===== config.mk =====
export PLATFORM = ihp-sg13g2
export DESIGN_NAME = chiplet_rc_vc_unit
export DESIGN_NICKNAME = d
export VERILOG_FILES = /design/src/rtl/chiplet_rc_vc_unit.sv
export SDC_FILE = /design/constraint.sdc
export NUM_CORES = 1
export LEC_CHECK = 0
export BUFFER_PORTS_ARGS = -buffer_cell sg13g2_buf_2
export CAP_MARGIN = 20
export CORE_AREA = 24 24 87 90
export DETAILED_ROUTE_END_ITERATION = 10
export DIE_AREA = 0 0 111 114
export PLACE_DENSITY_LB_ADDON = 0.12
export SLEW_MARGIN = 20
export SYNTH_ARGS = -nofsm -noshare
export SYNTH_HDL_FRONTEND = slang
export SYNTH_SLANG_ARGS = --single-unit

===== constraint.sdc =====
create_clock -name clk -period 0.8 [get_ports clk]
set_input_delay 0.04 -clock clk [delete_from_list [all_inputs] [get_ports clk]]
set_output_delay 0.04 -clock clk [all_outputs]
set_load 0.02 [all_outputs]

===== src/rtl/chiplet_rc_vc_unit.sv =====
// Per-VC registered dimension-order route computation for a chiplet input port.
// Each VC holds one route per in-flight packet, from head capture until tail release.
module chiplet_rc_vc_unit #(
    parameter int unsigned X_CURRENT        = 0,
    parameter int unsigned Y_CURRENT        = 0,
    parameter int unsigned DEST_ADDR_SIZE_X = 4,
    parameter int unsigned DEST_ADDR_SIZE_Y = 4,
    parameter int unsigned MESH_SIZE_X      = 4,
    parameter int unsigned MESH_SIZE_Y      = 4,
    parameter int unsigned VC_NUM           = 2,
    parameter int unsigned ROUTING_MODE     = 0
) (
    input  logic                                   clk,
    input  logic                                   rst_n,
    input  logic [VC_NUM-1:0]                      head_valid_i,
    input  logic [VC_NUM-1:0][DEST_ADDR_SIZE_X-1:0] x_dest_i,
    input  logic [VC_NUM-1:0][DEST_ADDR_SIZE_Y-1:0] y_dest_i,
    input  logic [VC_NUM-1:0]                      tail_done_i,
    output logic [VC_NUM-1:0]                      head_ready_o,
    output logic [VC_NUM-1:0]                      route_valid_o,
    output logic [VC_NUM-1:0][2:0]                 route_o,
    output logic [VC_NUM-1:0]                      dest_err_o
);

    // Output port encoding
    localparam logic [2:0] PortLocal = 3'd0;
    localparam logic [2:0] PortEast  = 3'd1;
    localparam logic [2:0] PortWest  = 3'd2;
    localparam logic [2:0] PortNorth = 3'd3;
    localparam logic [2:0] PortSouth = 3'd4;

    localparam int unsigned DxW = DEST_ADDR_SIZE_X + 1;
    localparam int unsigned DyW = DEST_ADDR_SIZE_Y + 1;

    localparam logic [DxW-1:0] XCur  = DxW'(X_CURRENT);
    localparam logic [DyW-1:0] YCur  = DyW'(Y_CURRENT);
    localparam logic [DxW-1:0] MeshX = DxW'(MESH_SIZE_X);
    localparam logic [DyW-1:0] MeshY = DyW'(MESH_SIZE_Y);

    typedef enum logic {StIdle, StRouted} state_e;

    state_e                 state_q [VC_NUM];
    state_e                 state_d [VC_NUM];
    logic [VC_NUM-1:0][2:0] route_q, route_d;
    logic [VC_NUM-1:0]      err_q, err_d;

    function automatic logic out_of_range(input logic [DEST_ADDR_SIZE_X-1:0] x,
                                          input logic [DEST_ADDR_SIZE_Y-1:0] y);
        return ({1'b0, x} >= MeshX) || ({1'b0, y} >= MeshY);
    endfunction

    function automatic logic [2:0] calc_route(input logic [DEST_ADDR_SIZE_X-1:0] x,
                                              input logic [DEST_ADDR_SIZE_Y-1:0] y);
        logic signed [DxW-1:0] dx;
        logic signed [DyW-1:0] dy;
        logic [2:0]            rx;
        logic [2:0]            ry;
        dx = $signed({1'b0, x}) - $signed(XCur);
        dy = $signed({1'b0, y}) - $signed(YCur);
        rx = PortLocal;
        ry = PortLocal;
        if (dx[DxW-1])      rx = PortWest;
        else if (dx != '0)  rx = PortEast;
        // Y grows downwards, so a smaller Y lies to the north
        if (dy[DyW-1])      ry = PortNorth;
        else if (dy != '0)  ry = PortSouth;
        if (ROUTING_MODE == 0) return (rx != PortLocal) ? rx : ry;
        else                   return (ry != PortLocal) ? ry : rx;
    endfunction

    always_comb begin
        route_d = route_q;
        err_d   = '0;
        for (int v = 0; v < VC_NUM; v++) begin
            state_d[v] = state_q[v];
            // A tail in the same cycle frees the VC for a back-to-back head
            if (head_valid_i[v] && (state_q[v] == StIdle || tail_done_i[v])) begin
                state_d[v] = StRouted;
                err_d[v]   = out_of_range(x_dest_i[v], y_dest_i[v]);
                route_d[v] = err_d[v] ? PortLocal : calc_route(x_dest_i[v], y_dest_i[v]);
            end else if (state_q[v] == StRouted && tail_done_i[v]) begin
                state_d[v] = StIdle;
            end
        end
    end

    always_ff @(posedge clk or negedge rst_n) begin
        if (!rst_n) begin
            for (int v = 0; v < VC_NUM; v++) begin
                state_q[v] <= StIdle;
            end
            route_q <= {VC_NUM{PortLocal}};
            err_q   <= '0;
        end else begin
            for (int v = 0; v < VC_NUM; v++) begin
                state_q[v] <= state_d[v];
            end
            route_q <= route_d;
            err_q   <= err_d;
        end
    end

    always_comb begin
        head_ready_o  = '0;
        route_valid_o = '0;
        for (int v = 0; v < VC_NUM; v++) begin
            head_ready_o[v]  = (state_q[v] == StIdle);
            route_valid_o[v] = (state_q[v] == StRouted);
        end
    end

    assign route_o    = route_q;
    assign dest_err_o = err_q;

endmodule

# --- Word-level counts from Yosys, hierarchy flattened ---
# Cells that the tools add are included.
totals:
  register_bits: 10
  output_inout_bits: 12
op_classes:
  n_lt_le_gt_ge: 4
  n_mux: 16
  n_bitwise: 2
  n_reduce_logical: 16
ops:
  columns: ["operator", "n"]
  rows:
  - ["3-bit 2-to-1 mux", 8]
  - ["5-bit nonzero test", 4]
  - ["4-bit by 3-bit greater-or-equal comparator with 1-bit output (second input constant)", 4]
  - ["1-bit 2-to-1 mux", 8]
  - ["3-bit nonzero test", 2]
  - ["1-bit logical AND", 4]
  - ["1-bit logical OR", 4]
  - ["2-bit nonzero test", 2]
  - ["1-bit NOT", 2]

# --- Depth between registers and ports, before layout ---
depth:
  word_depth: 7
  depth_mapped: 3
  ltp_nobuf: 3

# --- Least setup slack after synthesis ---
# OpenSTA, ideal clock, no wires.
synth_timing:
  kind: "register -> register"
  startpoint: "reg state_q, in the netlist route_valid_o[0]"
  endpoint: "reg route_q, in the netlist route_o[0]"
  arrival_time_ns: 0.549
  required_time_ns: 0.678
  slack_ns: 0.129
  stages_incl_launch_ff: 4
  path_buffers: 0
  cell_sequence: "dfrbpq_1 -> nand2b_1 -> nand2_1 -> mux2_1"
synth_via:
  elab_chain_len: 3
synth_rtl:
  columns: ["item", "line_no", "source"]
  rows:
  - ["start: declaration", "42", "state_e state_q [VC_NUM];"]
  - ["start signal: indexed assignment", "90", "state_q[v] <= StIdle;"]
  - ["start signal: indexed assignment", "96", "state_q[v] <= state_d[v];"]
  - ["1-bit NOT", "77", "if (head_valid_i[v] && (state_q[v] == StIdle || tail_done_i[v])) begin"]
  - ["1-bit logical OR", "77", null]
  - ["1-bit logical AND", "77", null]
  - ["end signal: assignment", "92", "route_q <= {VC_NUM{PortLocal}};"]
  - ["end signal: assignment", "98", "route_q <= route_d;"]
  - ["end: declaration", "44", "logic [VC_NUM-1:0][2:0] route_q, route_d;"]
# Every way passes these cells.
# A chain may end at the register's enable or synchronous reset.

# --- Worst setup path in the final report ---
# Same ends and word-level chain as after synthesis.

==> impl_metrics.yaml <==
die:
  die_area_mm2: 0.0127
  num_rows: 16
  die_height_um: 114
  core_region_area_mm2: 0.00380
  floorplan.initialDensity_pct: 17.9
  pin_count: 34
  chip_width_um: 111
  taps: 0
yosys:
  yosysTopAreaCell: "sg13g2_dfrbpq_1"
  synthesis.area_per_instance_um2: 19.5
  post_synth_top_area_share_pct: 57.4
  yosys-top-cells-area: "sg13g2_dfrbpq_1 57%, sg13g2_mux2_1 11%, sg13g2_nor2_1 6.4%, sg13g2_nor4_2 6.4%, sg13g2_nand2b_1 5.3%"
  netlist-cell-type-count: 11
  ys_seq_elements: 8
  yosys-mux-area-fraction_pct: 10.6
  dominant_combinational_cell_family_by_area_after_synthesis: "simple AND/OR/NAND/NOR gates"
  synth_area_um2: 682
  synth-xor-area-share_pct: 0
  post_synth_inst_count: 35
  complex_gate_fraction_of_the_synthesized_area_pct: 0
  ys_seq_area_share_pct: 57.4
  synth.yosys.warnings: 1
  post_synth_and_or_nand_nor_area_fraction_pct: 27.1
worst_setup_path:
  critPathBufInv: 0
  worst_path_largest_cell_delay_ps: 200
  timing.critical_path.arrival_ps: 700
  worst-r2r-setup-slack_ps: 140
  top_fanout_value_on_the_critical_path: 3
  r2r.worst_path.cells: 3
  timing.critical_path.cells: "nand2b_1, nand2_1, mux2_1"
  regToRegEndpoint: "route_o[0]$_DFFE_PN0P_"
  timing_worst_setup_path_type: "reg -> reg"
  critical_path_required_ps: 840
  reg2reg_from: "route_valid_o[0]$_DFFE_PN0P_"
  worst_setup_path_start_kind: "register"
  crit_family: "flip-flops"
  cpMaxStageDelayCell: "sg13g2_dfrbpq_1"
  crit_path_end_kind: "register"
power:
  netSwitchingFraction_pct: 16.9
  pleak_nw: 178
  power.density_cell_area_mw_per_mm2: 837
  clock_power_share_pct: 18.9
  power.share.combinational_pct: 13.1
  power.total_mw: 0.823
  power.ir.vdd_worst_mv: 1.35
  p_int_mw: 0.684
  power.sequential.fraction_pct: 67.9
  power_switching_mw: 0.139
cells_and_area:
  multi_input_area_um2: 258
  register_cell_area_after_layout_um2: 392
  post_route_cells_drive_above_1_share_pct: 52.9
  mostFrequentLayoutCell: "sg13g2_buf_2"
  final_cell_mix: "34 x sg13g2_buf_2, 8 x sg13g2_dfrbpq_1, 6 x sg13g2_nor2_1, 4 x sg13g2_nand2b_1, 4 x sg13g2_mux2_1"
  area_growth_pct: 44.1
  num-nets-final: 92
  final.fill_count: 279
  insertedDiodeCount: 0
drt:
  routed_wl_um: 1920
  drc_errors: 0
  routed_wire_length_per_instance_um: 28.2
  detail-route-antenna-nets: 0
  viasPerCell: 4.51
  drt_iter0_markers: 14
  via_count: 307
  first_pass_iters: 3
grt:
  grt_remaining_overflow: 0
  largest_net_degree_at_the_start_of_global_routing: 9
  groute.usage.overall_pct: 2.21
  grt_first_pass_wirelength_um: 2800
  grt_antenna_before_repair: 0
  first_global_vias: 376
place:
  place.gp.congestion: 0.518
  io_buffers: 31
  detailedPlacementHpwl_um: 1750
run:
  drv_cap: 0
cts:
  tritoncts_clock_tree: "built"
  buffer_levels_on_the_longest_clock_path: 2
  htree_levels: 1
  cts_hold_buf: 0
  clkSinkCount: 8
  clock_pin_slew_on_the_worst_setup_and_hold_paths_ps: 50
  clk_root_buffer_cell: "sg13g2_buf_2"
  numCtsBuffers: 3
  cts.repair.resized: 0
  clk_latency_ps: 150
  post_cts.repair.setup_buffers: 0
min_path:
  hold_depth: 2
  whs_endpoint: "route_valid_o[0]$_DFFE_PN0P_"
  min-delay-path-class: "in -> reg"
  worst_hold_startpoint: "head_valid_i[0]"
sta:
  min_period_ps: 659
  maxSlewViolCount: 0
  max_slew.worst_pin.slew_ps: 119
  fanout_violations: 0
  clock.fmax_mhz: 1520
  hold_violations: 0
  timing.slew.headroom_pct: 95.2
  setup-violations-final: 0
  finalClockSkew_ps: 0.0736
  rsz0062_at_grt: "no"
  timing.final.crit_share_pct: 82.4
  post_route_setup_tns_ps: 0
outcome:
  status: "complete, no violations"
## metal layers
metal	track usage (%)	routed length [µm]	vias to the layer above
Metal3	2.84	661	0
Metal2	6.52	1260	123
Metal1	-	-	184
Metal5	0	0	-
Metal4	0	0	0
## cell type report
| class | count | share of cell area [%] |
|---|---|---|
| Clock buffer | 3 | 2.77 |
| Inverter | 2 | 1.11 |
| Multi-Input combinational cell | 22 | 26.2 |
| Sequential cell | 8 | 39.9 |
| Tie cell | 2 | 1.48 |
| Timing Repair Buffer | 31 | 28.6 |
## cells in the mapped netlist
master and count:
sg13g2_nor2_1 6, sg13g2_inv_1 2, sg13g2_nand2_1 2, sg13g2_mux2_1 4
sg13g2_nor2b_1 2, sg13g2_tielo 1, sg13g2_or4_1 2, sg13g2_dfrbpq_1 8
sg13g2_nor4_2 2, sg13g2_buf_1 2, sg13g2_nand2b_1 4
## power by group through the flow
stage                     logic (mW)  registers, mW  clock network (mW)
after global placement         0.110          0.566                   0
after detailed placement       0.110          0.566                   0
after floorplan               0.0362          0.577                   0
after global routing           0.120          0.560               0.174
final                          0.108          0.559               0.156
after CTS                      0.111          0.559               0.160
## how the worst max path moves through the flow
stage | startpoint | end | slack [ps] | cells past startpoint
global placement | x_dest_i[2] | route_o[2]$_DFFE_PN0P_ | 90 | 4
floorplan | route_valid_o[0]$_DFFE_PN0P_ | route_o[0]$_DFFE_PN0P_ | 130 | 3
detailed placement | x_dest_i[2] | route_o[2]$_DFFE_PN0P_ | 90 | 4
finish | route_valid_o[0]$_DFFE_PN0P_ | route_o[0]$_DFFE_PN0P_ | 140 | 3
global route | route_valid_o[0]$_DFFE_PN0P_ | route_o[0]$_DFFE_PN0P_ | 70 | 3
CTS | route_valid_o[0]$_DFFE_PN0P_ | route_o[0]$_DFFE_PN0P_ | 120 | 3
## logic make-up after synthesis
logic type,count (synthesis)
mux,4
other cells,1
buf+inv,4
simple gates,18
flops,8
## sequential cells by signal, summed over array words and instances, names as in the netlist
register	flops
dest_err_o	2
route_valid_o	2
route_o	4
## metrics by stage
step,utilization (%),cells,hold WS (ps),setup WS [ps],instance area (µm²)
2_1_floorplan,-,36,137,129,689
5_1_grt,25.9,68,41.3,70.9,983
3_3_place_gp,25.1,65,207,85.5,956
4_1_cts,25.9,68,46.9,124,983
6_report,25.9,68,48.4,141,983
3_5_place_dp,25.1,65,211,89.1,956
(Power assumes the default switching activity.)
